--- config.mk ---
export PLATFORM = ihp-sg13g2
export DESIGN_NAME = i2c_target_regfile
export DESIGN_NICKNAME = d
export VERILOG_FILES = /design/src/rtl/i2c_target_pkg.sv /design/src/rtl/i2c_line_cond.sv /design/src/rtl/i2c_target_regfile.sv
export SDC_FILE = /design/constraint.sdc
export NUM_CORES = 1
export LEC_CHECK = 0
export ABC_AREA = 1
export BUFFER_PORTS_ARGS = -buffer_cell sg13g2_buf_2
export CAP_MARGIN = 15
export CORE_UTILIZATION = 40
export CTS_CLUSTER_DIAMETER = 50
export CTS_CLUSTER_SIZE = 8
export DETAILED_ROUTE_END_ITERATION = 6
export PLACE_DENSITY = 0.56
export SLEW_MARGIN = 20
export SYNTH_ARGS = -nofsm -noshare
export SYNTH_HDL_FRONTEND = slang
export SYNTH_SLANG_ARGS = --single-unit
--- constraint.sdc ---
create_clock -name clk -period 1.7 [get_ports clk]
set_input_delay 0.34 -clock clk [delete_from_list [all_inputs] [get_ports clk]]
set_output_delay 0.34 -clock clk [all_outputs]
set_load 0.01 [all_outputs]
--- src/rtl/i2c_target_pkg.sv ---
// Shared state encodings and bus-level constants for the I2C target register file.
package i2c_target_pkg;

  typedef logic [2:0] state_t;

  localparam state_t IDLE      = 3'd0;
  localparam state_t ADDR      = 3'd1;
  localparam state_t ADDR_ACK  = 3'd2;
  localparam state_t WR_BYTE   = 3'd3;
  localparam state_t WR_ACK    = 3'd4;
  localparam state_t RD_BYTE   = 3'd5;
  localparam state_t RD_ACK    = 3'd6;
  localparam state_t WAIT_STOP = 3'd7;

  localparam logic I2C_ACK  = 1'b0;
  localparam logic I2C_NACK = 1'b1;
  localparam logic RW_WRITE = 1'b0;

endpackage

--- src/rtl/i2c_line_cond.sv ---
// Two-flop synchroniser plus delay flop for one bus line; reports level and edges.
module i2c_line_cond (
  input  logic clk,
  input  logic reset,
  input  logic raw,
  output logic lvl,
  output logic rise,
  output logic fall
);

  logic s1, s2, dly;

  // Reset to 1 so an idle (pulled-up) bus produces no spurious edge.
  always_ff @(posedge clk) begin
    if (reset) begin
      s1  <= 1'b1;
      s2  <= 1'b1;
      dly <= 1'b1;
    end else begin
      s1  <= raw;
      s2  <= s1;
      dly <= s2;
    end
  end

  assign lvl  = s2;
  assign rise = s2 & ~dly;
  assign fall = ~s2 & dly;

endmodule

--- src/rtl/i2c_target_regfile.sv ---
// I2C target with a byte-addressed register file, auto-increment pointer and host peek port.
module i2c_target_regfile
  import i2c_target_pkg::*;
#(
  parameter logic [6:0] DEV_ADDR = 7'h50,
  parameter int         DEPTH    = 16,
  parameter int         PTR_W    = $clog2(DEPTH)
) (
  input  logic             clk,
  input  logic             reset,
  input  logic             scl_i,
  input  logic             sda_i,
  output logic             sda_oe,
  output logic             busy,
  output logic             wr_stb,
  output logic [PTR_W-1:0] wr_ptr,
  output logic [7:0]       wr_byte,
  input  logic [PTR_W-1:0] peek_addr,
  output logic [7:0]       peek_data
);

  logic scl_lvl, scl_rise, scl_fall;
  logic sda_lvl, sda_rise, sda_fall;

  i2c_line_cond u_scl (
    .clk   (clk),
    .reset (reset),
    .raw   (scl_i),
    .lvl   (scl_lvl),
    .rise  (scl_rise),
    .fall  (scl_fall)
  );

  i2c_line_cond u_sda (
    .clk   (clk),
    .reset (reset),
    .raw   (sda_i),
    .lvl   (sda_lvl),
    .rise  (sda_rise),
    .fall  (sda_fall)
  );

  state_t           state;
  logic [3:0]       bit_cnt;
  logic [7:0]       shift;
  logic [PTR_W-1:0] ptr;
  logic             first_byte;
  logic [7:0]       mem [DEPTH];

  logic       start_det, stop_det, rd_load;
  logic [7:0] rd_data;

  assign start_det = sda_fall & scl_lvl;
  assign stop_det  = sda_rise & scl_lvl;
  assign rd_data   = mem[ptr];

  // A read byte is fetched either right after a read-address ACK or after a master ACK.
  always_comb begin
    rd_load = 1'b0;
    if (scl_fall && !start_det && !stop_det) begin
      if (state == ADDR_ACK && shift[0] != RW_WRITE)
        rd_load = 1'b1;
      else if (state == RD_ACK && bit_cnt == 4'd9 && shift[0] == I2C_ACK)
        rd_load = 1'b1;
    end
  end

  always_ff @(posedge clk) begin
    if (reset) begin
      state      <= IDLE;
      bit_cnt    <= '0;
      shift      <= '0;
      ptr        <= '0;
      first_byte <= 1'b0;
      sda_oe     <= 1'b0;
      busy       <= 1'b0;
      wr_stb     <= 1'b0;
      wr_ptr     <= '0;
      wr_byte    <= '0;
      for (int unsigned i = 0; i < DEPTH; i++) mem[i] <= '0;
    end else begin
      wr_stb <= 1'b0;
      if (stop_det) begin
        state  <= IDLE;
        sda_oe <= 1'b0;
        busy   <= 1'b0;
      end else if (start_det) begin
        state   <= ADDR;
        bit_cnt <= '0;
        sda_oe  <= 1'b0;
        busy    <= 1'b1;
      end else if (rd_load) begin
        shift   <= rd_data;
        sda_oe  <= ~rd_data[7];
        ptr     <= ptr + PTR_W'(1);
        bit_cnt <= '0;
        state   <= RD_BYTE;
      end else begin
        case (state)
          ADDR, WR_BYTE: begin
            if (scl_rise) begin
              shift   <= {shift[6:0], sda_lvl};
              bit_cnt <= bit_cnt + 4'd1;
            end else if (scl_fall && bit_cnt == 4'd8) begin
              bit_cnt <= '0;
              if (state == ADDR) begin
                if (shift[7:1] == DEV_ADDR) begin
                  state  <= ADDR_ACK;
                  sda_oe <= 1'b1;
                end else begin
                  state <= WAIT_STOP;
                end
              end else begin
                // Commit happens on the falling edge so a STOP/START after bit 8 still discards.
                if (first_byte) begin
                  ptr <= shift[PTR_W-1:0];
                end else begin
                  mem[ptr] <= shift;
                  wr_stb   <= 1'b1;
                  wr_ptr   <= ptr;
                  wr_byte  <= shift;
                  ptr      <= ptr + PTR_W'(1);
                end
                state  <= WR_ACK;
                sda_oe <= 1'b1;
              end
            end
          end
          ADDR_ACK, WR_ACK: begin
            if (scl_fall) begin
              sda_oe     <= 1'b0;
              bit_cnt    <= '0;
              first_byte <= (state == ADDR_ACK);
              state      <= WR_BYTE;
            end
          end
          RD_BYTE: begin
            if (scl_rise) begin
              bit_cnt <= bit_cnt + 4'd1;
            end else if (scl_fall) begin
              if (bit_cnt == 4'd8) begin
                sda_oe <= 1'b0;
                state  <= RD_ACK;
              end else begin
                sda_oe <= ~shift[6];
                shift  <= {shift[6:0], 1'b0};
              end
            end
          end
          RD_ACK: begin
            if (scl_rise) begin
              shift[0] <= sda_lvl;
              bit_cnt  <= 4'd9;
            end else if (scl_fall && bit_cnt == 4'd9 && shift[0] == I2C_NACK) begin
              state <= WAIT_STOP;
            end
          end
          default: ;
        endcase
      end
    end
  end

  always_ff @(posedge clk) begin
    if (reset) peek_data <= '0;
    else       peek_data <= mem[peek_addr];
  end

endmodule

==> metrics.md, run 1 <==
| Metric | Value |
|---|---|
| Maximum operating frequency | `about 640 MHz` |
| Endpoint class of the critical path | `flop` |
| Clock skew | `roughly 0.012 ns` |
| Amount of wire on Metal4 after detailed routing | `1950 um` |
| Initial antenna violation count | `0` |
| P_sw | `2.66 mW` |
| Initial core utilization | `0.404` |
| Commonest register cell after synthesis | `sg13g2_dfrbpq_1` |
| Slew margin rel. | `0.856` |
| Area of the core region | `46600 um^2` |
| Max-cap violation count | `0` |
| Layout fillers | `2879` |
| Tapcell count | `0` |
| Slew of the pin with the lowest slew margin | `0.360 ns` |
| Count of inserted antenna diode cells | `0` |
| Number of hold buffers added after cts | `0` |
| Post-route core utilization | `0.483` |
| Post-layout net count | `between 1.5k and 2k` |
| Fraction of final layout cells with drive strength greater than 1 | `0.0876` |
| Critical Path AT | `approximately 1.8 ns` |
| Number of max-slew violations in the final report | `0` |
| Part of the power in combinational logic | `0.128` |
| Global route overflow | `0` |
| Number of antenna-violating nets in the routed design | `0` |
| Number of buffers created by CTS | `49` |
| Worst IR Drop VDD | `~13000 uV` |
| Min-delay worst type | `input port to flop` |
| Post-route minimum period | `roughly 1.6 ns` |
| Setup slack on the worst flop-to-flop path | `about 0.14 ns` |
| WL final | `between 40000 and 50000 um` |
| Die Footprint | `approximately 64000 um^2` |
| Final HPWL from detailed placement | `between 30000 and 40000 um` |
| Number of remaining DRC errors | `0` |
| Pins over their fanout limit | `1` |
| Critical path endpoint | `mem[2][4]` |
| Synth Cell Area | `~19000 um^2` |
| Reported leakage power | `~1600 nW` |
| Total Neg Setup Slack | `0 ns` |
| Post-place setup slack | `0.0669 ns` |
| Via count | `~10k` |
| Startpoint kind of the worst setup timing path | `flop` |
| Worst Setup Path Type | `flop to flop` |
| Number of hold violations in the final report | `0` |
| Vias in the first global route | `about 10k` |
| Clock network latency to the later pin of the worst-skew pair | `0.38 ns` |
| Routed length on Metal2 | `roughly 23000 um` |
| Count of boundary I/O pins | `31` |
| Critical Path Start | `bit_cnt[3]` |
| Final critical-path share of the clock period | `0.918` |
| Relative area change from synthesis to final layout | `19.5%` |
| Cell at the root of the clock tree | `sg13g2_buf_8` |
| Number of rows in the core area | `57` |
| Deepest level of the CTS H-tree | `5` |
| Iteration-0 DRC count of the detailed router | `approximately 640` |
| Clock transition at the register clock pins on the worst setup and hold paths after CTS | `about 0.03 ns` |
| Die outline width | `approximately 250 um` |
| Sequential element share of the synthesized area | `0.471` |
| Non-filler instance count after layout | `around 1.7k` |
| Chip Height | `252 um` |
| Wire length on Metal3 | `~21000 um` |
| Clock sink count | `roughly 180` |
| Required time of the critical path | `a little under 2 ns` |
| Critical R2R Launch | `bit_cnt[3]` |
| Avg WL per Cell | `around 27 um` |
| Maximum count of clock buffers along a single path | `3` |
| Net Sw Frac | `0.223` |
| Run status | `finished with violations` |
| Drt first pass iters | `4` |
| Gr usage total | `0.0950` |
| Internal power of the cells | `between 9 and 10 mW` |
| Setup slack after layout | `approximately 0.14 ns` |
| Synthesis-stage register bit count | `between 150 and 200` |
| Average via count per standard cell | `5.92` |
| RePlAce Congestion | `~0.48` |
| Largest net degree at the start of global routing | `17` |
| Mean area per synthesized cell | `13.8 um^2` |
| Worst reg2reg path endpoint | `mem[2][4]` |
| Clock tree from TritonCTS | `built` |
| Library cells used by synthesis | `30` |
| Final setup viols | `0` |
| PD cells | `530 nW/um^2` |
| Failing checks | `fanout limit` |
| Worst Reg-to-Reg Cells | `13` |
| Post-synthesis instance total | `between 1k and 1.5k` |
| Portion of total power attributed to the clock network | `0.359` |
| Input/output buffers | `30` |
| Worst Path Max Fanout | `6` |
| Cell count after placement | `1636` |
| Relative contribution of sequential cells to total power | `0.513` |
| Global-route wire length before repair | `69700 um` |
| Synth warn | `1` |
-- worst min-delay path by stage --
stage                   from   endpoint  slack [ns]  cells past startpoint
floorplan           u_scl.s1  u_scl.lvl        0.25                      1
global placement    u_sda.s1  u_sda.lvl        0.26                      1
detailed placement  u_scl.s1  u_scl.lvl        0.26                      1
CTS                    scl_i   u_scl.s1        0.10                      2
global route           scl_i   u_scl.s1         0.1                      2
finish                 scl_i   u_scl.s1        0.13                      2
-- power by group through the flow --
stage	combinational (mW)	sequential [mW]	clock, mW
3_3_place_gp	1.52	6.17	0
6_report	1.52	6.12	4.28
5_1_grt	1.73	6.13	4.53
2_1_floorplan	1.06	6.10	0
3_5_place_dp	1.51	6.17	0
4_1_cts	1.52	6.12	4.33
-- final cells by class --
| class | instances | area, um^2 | area share |
|---|---|---|---|
| sequential | 181 | 8870 | 0.394 |
| multi-input combinational | 956 | 8440 | 0.375 |
| timing repair buffer | 207 | 1680 | 0.0746 |
| clock buffer | 49 | 1500 | 0.0668 |
| tie | 181 | 1310 | 0.0584 |
| inverter | 115 | 640 | 0.0285 |
| clock inverter | 11 | 59.9 | 0.00266 |
-- kinds of logic (layout without fill, tap and decap cells) --
| group | count (synthesis) | in the layout | share of synthesized area |
|---|---|---|---|
| simple gates | 608 | 608 | 0.273 |
| mux | 1 | 1 | 0.000963 |
| buf+inv | 224 | 382 | 0.0814 |
| compound gates | 343 | 343 | 0.170 |
| flops | 181 | 181 | 0.471 |
| other cells | 1 | 181 | 0.000385 |
| xor+xnor | 4 | 4 | 0.00308 |
-- critical path: stages (launching register included) --
cell	delay, ns
sg13g2_dfrbpq_1	0.21
sg13g2_inv_1	0.05
sg13g2_nor2_1	0.10
sg13g2_nand3_1	0.16
sg13g2_nor2_2	0.12
sg13g2_nand2_2	0.07
sg13g2_nor2_2	0.09
sg13g2_inv_4	0.07
sg13g2_nor2_2	0.09
sg13g2_nand3_1	0.14
sg13g2_buf_1	0.13
sg13g2_buf_1	0.12
sg13g2_nand3_1	0.05
sg13g2_o21ai_1	0.04
-- flip-flops by register name (all words and copies together) (netlist names), 3 cells and up, named ones only --
name,cells
mem,128
peek_data,8
shift,8
wr_byte,8
bit_cnt,4
ptr,4
wr_ptr,4
state,3
-- cells in the final DEF (no fill, tap or decap), types with 2 or more instances in the layout --
master and n:
sg13g2_nand4_1 5, sg13g2_xnor2_1 3, sg13g2_buf_8 35, sg13g2_a22oi_1 3, sg13g2_and2_1 24, sg13g2_o21ai_1 213, sg13g2_nand2b_1 38, sg13g2_nor3_1 12
sg13g2_nand3_1 242, sg13g2_nand2_1 190, sg13g2_nor2b_1 10, sg13g2_nand2_2 13, sg13g2_nor2b_2 2, sg13g2_nor2_2 8, sg13g2_tiehi 181, sg13g2_inv_1 120
sg13g2_nand3b_1 5, sg13g2_a221oi_1 3, sg13g2_nor3_2 3, sg13g2_inv_2 5, sg13g2_buf_2 60, sg13g2_buf_1 140, sg13g2_a21o_1 18, sg13g2_dfrbpq_1 181
sg13g2_buf_16 16, sg13g2_nor2_1 56, sg13g2_buf_4 5, sg13g2_a21oi_1 105
-- metrics by stage --
stage	total power, mW	hold WS, ns	instance area [um^2]
after global placement	7.69	0.256	20900
after floorplan	7.16	0.253	20100
final	11.9	0.129	22500
after CTS	12.0	0.100	22500
after global routing	12.4	0.0968	22500
after detailed placement	7.68	0.260	20900
-- synth_stat cells (3+ instances only) --
cell	n	area, um^2
sg13g2_nand2_1	192	1390
sg13g2_and2_1	24	218
sg13g2_a21o_1	18	229
sg13g2_a21oi_1	105	953
sg13g2_nor2_1	56	406
sg13g2_nor3_2	3	49.0
sg13g2_dfrbpq_1	181	8870
sg13g2_nor2b_1	11	99.8
sg13g2_inv_2	4	29.0
sg13g2_nand4_1	5	54.4
sg13g2_buf_1	85	617
sg13g2_nand3b_1	5	63.5
sg13g2_nor2_2	8	87.1
sg13g2_nand2b_1	38	345
sg13g2_nor3_1	12	109
sg13g2_o21ai_1	213	1930
sg13g2_inv_1	110	599
sg13g2_buf_2	13	118
sg13g2_nand2_2	11	120
sg13g2_a22oi_1	3	32.5
sg13g2_buf_4	11	160
sg13g2_nand3_1	242	2200
sg13g2_a221oi_1	3	43.5
sg13g2_xnor2_1	3	43.5
-- per-layer routing --
metal / vias to the layer above / share of wire / GRT usage
Metal5: - / 0.00067 / 0
Metal4: 5 / 0.042 / 0.000950
Metal3: 271 / 0.45 / 0.156
Metal2: 4605 / 0.50 / 0.230
Metal1: 5185 / - / -
-- what timing repair did --
| action | 4_1_cts | 5_1_grt |
|---|---|---|
| gates resized for setup | 0 | 4 |
| setup buffers | 0 | 4 |
| endpoints found under the setup margin | 0 | 55 |
(Power assumes the default switching activity.)
==> inputs of run 2 (changes only) <==
--- a/config.mk
+++ b/config.mk
@@ -16,4 +16,5 @@
 export SLEW_MARGIN = 20
 export SYNTH_ARGS = -nofsm -noshare
 export SYNTH_HDL_FRONTEND = slang
+export SYNTH_HIERARCHICAL = 1
 export SYNTH_SLANG_ARGS = --single-unit
==> metrics.md, run 2 <==
| Metric | Value |
|---|---|
| Commonest register cell after synthesis | `sg13g2_dfrbpq_1` |
| Largest net degree at the start of global routing | `17` |
| Global routing Metal4 resource utilization | `0.00108` |
| Final instance area | `around 23000 um^2` |
| Worst-path cell with the longest stage delay | `sg13g2_dfrbpq_1` |
| RSZ-0062 raised after global routing | `false` |
| Number of rows in the core area | `between 50 and 60` |
| Critical Path AT | `~1.8 ns` |
| Reported leakage power | `approximately 1600 nW` |
| Die Footprint | `between 60000 and 70000 um^2` |
| Number of remaining DRC errors | `0` |
| Largest register by flop count | `mem` |
| Share of Yosys cell area claimed by the top area cell type | `0.470` |
| Number of buffers created by CTS | `between 40 and 50` |
| Synthesis-stage register bit count | `about 180` |
| Routed length on Metal2 | `between 20000 and 25000 um` |
| Vias in the first global route | `roughly 9.8k` |
| Maximum operating frequency | `642 MHz` |
| Crit path cell chain | `inv_4 -> nor2_2 -> nand2_1 -> inv_1 -> nor3_1 -> nand3_1 -> nor2b_1 -> buf_4 -> buf_1 -> nand3_1 -> buf_2 -> nand3_1 -> o21ai_1` |
| Tapcell count | `0` |
| RePlAce Congestion | `just under 0.5` |
| Number of antenna-violating nets in the routed design | `0` |
| Global route overflow | `0` |
| Drt first pass iters | `4` |
| Layout fillers | `about 2.9k` |
| Slew of the pin with the lowest slew margin | `~0.35 ns` |
| Chip Height | `around 250 um` |
| Layer with the highest usage | `Metal2` |
| Flip-flop count of the largest register after layout | `about 130` |
| Final HPWL from detailed placement | `35300 um` |
| Largest cells by area after synthesis | `sg13g2_dfrbpq_1, sg13g2_nand3_1, sg13g2_o21ai_1` |
| Fraction of final layout cells with drive strength greater than 1 | `0.105` |
| Library cell with the highest instance count after synthesis | `sg13g2_nand3_1` |
| Clock network latency to the later pin of the worst-skew pair | `0.39 ns` |
| Startpoint kind of the worst setup timing path | `flop` |
| Post-synthesis instance total | `between 1k and 1.5k` |
| Initial antenna violation count | `0` |
| Clock transition at the register clock pins on the worst setup and hold paths after CTS | `around 0.03 ns` |
| Most common library cell in the layout ignoring fill and taps | `sg13g2_nand3_1` |
| Library cells used by synthesis | `29` |
| Endpoint class of the critical path | `flop` |
| Number of hold violations in the final report | `0` |
| Area of the core region | `between 40000 and 50000 um^2` |
| WL final | `about 45000 um` |
| Input/output buffers | `30` |
| Worst Path Max Fanout | `8` |
| Commonest cells after routing, fill and taps aside | `sg13g2_nand3_1, sg13g2_o21ai_1, sg13g2_dfrbpq_1, sg13g2_tiehi, sg13g2_nand2_1` |
| Final setup viols | `0` |
| Worst path bufs/invs | `5` |
| Mean area per synthesized cell | `between 10 and 15 um^2` |
| Average via count per standard cell | `about 6` |
| Clock sink count | `181` |
| Cell class contributing the biggest share of worst-path delay | `simple AND/OR/NAND/NOR gates` |
| Number of max-slew violations in the final report | `0` |
| Fraction of Metal2 tracks used by global routing | `0.225` |
| Final critical-path share of the clock period | `0.916` |
| Iteration-0 DRC count of the detailed router | `about 620` |
| Global-route wire length before repair | `around 69000 um` |
| PD cells | `between 500 and 600 nW/um^2` |
| Cell count after placement | `between 1.5k and 2k` |
| Count of inserted antenna diode cells | `0` |
| Failing checks | `fanout limit` |
| Slew margin rel. | `0.860` |
| Amount of wire on Metal4 after detailed routing | `roughly 1900 um` |
| Via count | `between 10k and 15k` |
| Cell type with the highest aggregate area in the netlist | `sg13g2_dfrbpq_1` |
| Sequential element share of the synthesized area | `0.470` |
| Avg WL per Cell | `26.6 um` |
| Worst IR Drop VDD | `just under 8000 uV` |
| Deepest level of the CTS H-tree | `5` |
| Synth Cell Area | `~19000 um^2` |
| Synth warn | `5` |
| Worst Setup Path Type | `flop to flop` |
| Post-route minimum period | `roughly 1.6 ns` |
| Die outline width | `about 250 um` |
| Max-cap violation count | `0` |
| Non-filler instance count after layout | `1711` |
| Maximum count of clock buffers along a single path | `3` |
| Min-delay worst type | `input port to flop` |
| Run status | `finished with violations` |
| Cell at the root of the clock tree | `sg13g2_buf_8` |
| Number of hold buffers added after cts | `0` |
| Gr usage total | `0.0937` |
| Clock tree from TritonCTS | `built` |
| Slowest cell delay on critical path | `roughly 0.21 ns` |
| Pins over their fanout limit | `1` |
| Placement-stage cell area | `approximately 21000 um^2` |
| CP dominant cell by count | `sg13g2_nand3_1` |
| Clock skew | `0.0208 ns` |
| Total Neg Setup Slack | `0 ns` |
| GR Util Metal3 | `0.156` |
| Required time of the critical path | `between 1.5 and 2 ns` |
| Initial core utilization | `0.404` |
| Wire length on Metal3 | `around 21000 um` |
| Post-layout net count | `between 1.5k and 2k` |
| Relative area change from synthesis to final layout | `20.8%` |
| Count of boundary I/O pins | `31` |
| Top cell types by occurrence after synthesis | `sg13g2_nand3_1, sg13g2_o21ai_1, sg13g2_dfrbpq_1, sg13g2_nand2_1, sg13g2_a21oi_1` |
run 2: cell count changes in the layout (fill, tap and decap cells not counted), moves of 4 or more:
cell,delta
sg13g2_nand2_1,-44
sg13g2_nand3_1,+28
sg13g2_o21ai_1,+24
sg13g2_a21o_1,-17
sg13g2_buf_4,+17
sg13g2_and2_1,-16
sg13g2_a21oi_1,+14
sg13g2_nor2_1,-13
sg13g2_nand2b_1,-6
sg13g2_nor2b_1,+5
sg13g2_buf_8,+4
sg13g2_inv_2,+4
sg13g2_nor3_1,-4
run 2: where the power goes:
| part | internal [mW] | total [mW] | switching, mW |
|---|---|---|---|
| clock | 2.81 | 4.23 | 1.41 |
| sequential | 5.93 | 6.00 | 0.0630 |
| combinational | 0.391 | 1.33 | 0.936 |
run 2: logic make-up (layout without fill, tap and decap cells):
group           count (synthesis)  in the layout  share of synthesized area
flops                         181            181                      0.470
other cells                     3            181                    0.00115
compound gates                365            365                      0.178
xor+xnor                        4              4                    0.00308
buf+inv                       243            416                     0.0904
simple gates                  564            564                      0.258
run 2: area by class of cell:
cell class | instances | area, um^2 | area share
clock buffers | 49 | 1500 | 0.0660
clock inverters | 11 | 59.9 | 0.00263
inverters | 123 | 708 | 0.0310
multi-input cells | 933 | 8280 | 0.363
flip-flops and latches | 181 | 8870 | 0.389
tie cells | 181 | 1310 | 0.0576
repair buffers | 233 | 2060 | 0.0905
run 2: worst min-delay path, stage by stage:
cell	delay, ns
sg13g2_buf_2	0.06
sg13g2_inv_1	0.04
sg13g2_nand2_2	0.03
run 2: worst paths after layout:
check,startpoint,end,cells past startpoint,slack [ns]
max,u_sda/lvl,mem[13][4],13,0.14
min,scl_i,u_scl/s1,3,0.13
max reg2reg,u_sda/lvl,mem[13][4],13,0.14
min reg2reg,u_sda/s1,u_sda/lvl,2,0.28
run 2: through the flow:
stage	setup WS [ns]	power, mW	hold slack, ns	util
2_1_floorplan	0.348	6.89	0.262	-
3_3_place_gp	0.0981	7.38	0.264	0.453
3_5_place_dp	0.0868	7.38	0.271	0.453
4_1_cts	0.0673	11.6	0.0981	0.486
5_1_grt	0.000826	12.0	0.110	0.489
6_report	0.143	11.5	0.128	0.489
run 2: timing repair:
| item | 4_1_cts | 5_1_grt |
|---|---|---|
| setup buffers | 0 | 8 |
| setup endpoints to repair | 0 | 82 |
| resized for setup | 0 | 11 |
run 2: layer usage:
metal   up-vias  share of wire
Metal1     5248              -
Metal2     4567           0.50
Metal3      268           0.46
Metal4        4          0.041
Metal5        -        0.00033
==> inputs of run 3 (changes only) <==
--- a/config.mk
+++ b/config.mk
@@ -13,6 +13,7 @@
 export CTS_CLUSTER_SIZE = 8
 export DETAILED_ROUTE_END_ITERATION = 6
 export PLACE_DENSITY = 0.56
+export REMOVE_ABC_BUFFERS = 1
 export SLEW_MARGIN = 20
 export SYNTH_ARGS = -nofsm -noshare
 export SYNTH_HDL_FRONTEND = slang
==> metrics.md, run 3 (synthesized netlist as in run 2, its figures left out) <==
| Metric | Value |
|---|---|
| Global-route wire length before repair | `70700 um` |
| Worst reg2reg path endpoint | `mem[6][6]` |
| Largest net degree at the start of global routing | `17` |
| Post-route minimum period | `1.55 ns` |
| Worst IR Drop VDD | `approximately 14000 uV` |
| Worst Hold Launch | `sda_i` |
| Routed length on Metal2 | `between 20000 and 25000 um` |
| Min-delay worst type | `input port to flop` |
| Initial core utilization | `0.404` |
| Worst Setup Path Type | `flop to flop` |
| Pins over their fanout limit | `1` |
| Number of rows in the core area | `57` |
| Setup slack on the worst flop-to-flop path | `0.15 ns` |
| Cell at the root of the clock tree | `sg13g2_buf_8` |
| CP dominant cell by count | `sg13g2_nand3_1` |
| Slew margin rel. | `0.819` |
| RSZ-0062 raised after global routing | `false` |
| Commonest cells after routing, fill and taps aside | `sg13g2_nand3_1, sg13g2_o21ai_1, sg13g2_dfrbpq_1, sg13g2_tiehi, sg13g2_buf_1` |
| Vias in the first global route | `slightly above 10k` |
| Number of buffers created by CTS | `just under 50` |
| Deepest level of the CTS H-tree | `5` |
| Area used by multi-input combinational logic | `a little over 8000 um^2` |
| Clock network latency to the later pin of the worst-skew pair | `roughly 0.38 ns` |
| Wire length on Metal3 | `about 23000 um` |
| Slowest cell delay on critical path | `approximately 0.22 ns` |
| Area of the core region | `approximately 47000 um^2` |
| Top layer reached by signal wires | `Metal5` |
| Tapcell count | `0` |
| Critical Path AT | `~1.8 ns` |
| Relative area change from synthesis to final layout | `20.5%` |
| Maximum count of clock buffers along a single path | `3` |
| Required time of the critical path | `between 1.5 and 2 ns` |
| Final HPWL from detailed placement | `35900 um` |
| Worst Reg-to-Reg Cells | `13` |
| Clock tree from TritonCTS | `built` |
| Slew of the pin with the lowest slew margin | `0.453 ns` |
| Hold path depth | `3` |
| Sequential cell area | `about 9000 um^2` |
| WL final | `46200 um` |
| Failing checks | `fanout limit` |
| Count of boundary I/O pins | `31` |
| Drt first pass iters | `5` |
| Number of max-slew violations in the final report | `0` |
| Fraction of final layout cells with drive strength greater than 1 | `0.0923` |
| Amount of wire on Metal4 after detailed routing | `2000 um` |
| Crit path cell chain | `inv_4 -> nor2_2 -> inv_1 -> nand2_1 -> nor2_1 -> nand3_1 -> nor2b_2 -> buf_8 -> nand4_1 -> buf_4 -> buf_2 -> nand3_1 -> o21ai_1` |
| Initial antenna violation count | `0` |
| Number of antenna-violating nets in the routed design | `0` |
| Die outline width | `252 um` |
| Number of remaining DRC errors | `0` |
| Maximum operating frequency | `approximately 640 MHz` |
| Clock sink count | `between 150 and 200` |
| Final setup viols | `0` |
| Chip Height | `roughly 250 um` |
| Via count | `between 10k and 15k` |
| Layout fillers | `between 2k and 3k` |
| Clock skew | `around 0.0092 ns` |
| Post-layout net count | `~1.7k` |
| Max-cap violation count | `0` |
| Count of inserted antenna diode cells | `0` |
| Total Neg Setup Slack | `0 ns` |
| Final critical-path share of the clock period | `0.914` |
| Die Footprint | `63600 um^2` |
| Run status | `finished with violations` |
| Global route overflow | `0` |
| Largest register by flop count | `mem` |
| Post-route core utilization | `0.487` |
| RePlAce Congestion | `0.479` |
| Flip-flop count of the largest register after layout | `128` |
| Min Hold Slack | `0.126 ns` |
| Startpoint kind of the worst setup timing path | `flop` |
| Avg WL per Cell | `around 27 um` |
| Average via count per standard cell | `5.96` |
| Iteration-0 DRC count of the detailed router | `between 500 and 600` |
| Worst-path cell with the longest stage delay | `sg13g2_dfrbpq_1` |
| Number of hold violations in the final report | `0` |
| Critical R2R Launch | `u_scl/lvl` |
| Worst Path Max Fanout | `8` |
| Most common library cell in the layout ignoring fill and taps | `sg13g2_nand3_1` |
| Gr usage total | `0.0962` |
| Number of hold buffers added after cts | `0` |
| Destination of the worst hold path | `u_sda/s1` |
| Clock transition at the register clock pins on the worst setup and hold paths after CTS | `about 0.030 ns` |
| Input/output buffers | `30` |
| PD cells | `510 nW/um^2` |
| Endpoint class of the critical path | `flop` |
| Reported leakage power | `approximately 1600 nW` |
run 3: changes by cell type in the layout (fill, tap and decap cells not counted), moves of 2 or more:
cell	delta
sg13g2_nand2_1	+2
sg13g2_nand2_2	-2
sg13g2_buf_2	-8
sg13g2_buf_4	-14
sg13g2_buf_1	+18
sg13g2_buf_8	+4
run 3: routing by layer:
layer	up-vias	global-route usage
Metal5	-	0
Metal4	2	0.00196
Metal3	304	0.169
Metal2	4632	0.219
Metal1	5253	-
run 3: critical path: cells and delay by family (launching register included):
kind                   cells  cell delay, ns
AND/OR/NAND/NOR            7            0.69
buffers and inverters      5            0.47
flip-flops                 1            0.22
AO/OA/AOI/OAI              1            0.05
run 3: worst max-delay path by stage:
stage	end	from	cells after the start	slack, ns
floorplan	mem[10][0]	reset	4	-1.33
global placement	mem[8][2]	u_scl/lvl	12	0.11
detailed placement	peek_data[5]	peek_addr[2]	11	-0.1
CTS	mem[2][5]	u_scl/lvl	13	0.09
global route	mem[11][1]	bit_cnt[0]	12	0.004
finish	mem[6][6]	u_scl/lvl	13	0.15
run 3: layout make-up:
class | count | area share
clock inverters | 11 | 0.00263
flip-flops and latches | 181 | 0.390
repair buffers | 233 | 0.0885
multi-input cells | 933 | 0.364
clock buffers | 49 | 0.0662
tie cells | 181 | 0.0578
inverters | 123 | 0.0311
run 3: timing repair:
action                                  CTS  global route
pin swaps                                 0             0
setup buffers                             2             3
endpoints found under the setup margin    3            56
resized for setup                         0             2
hold endpoints to repair                  0             0
run 3: power by group:
group	switching [mW]	internal, mW
Combinational	0.929	0.386
Sequential	0.0569	5.93
Clock	1.47	2.81
run 3: through the flow:
stage / power (mW) / cells / worst slack, ns / instance area (um^2)
after CTS: 11.6 / 1708 / 0.0865 / 22700
after global routing: 12.0 / 1711 / 0.00402 / 22700
after floorplan: 6.81 / 1418 / -1.33 / 19200
final: 11.6 / 1711 / 0.146 / 22700
after detailed placement: 7.36 / 1646 / -0.0965 / 21100
after global placement: 7.36 / 1644 / 0.106 / 21100
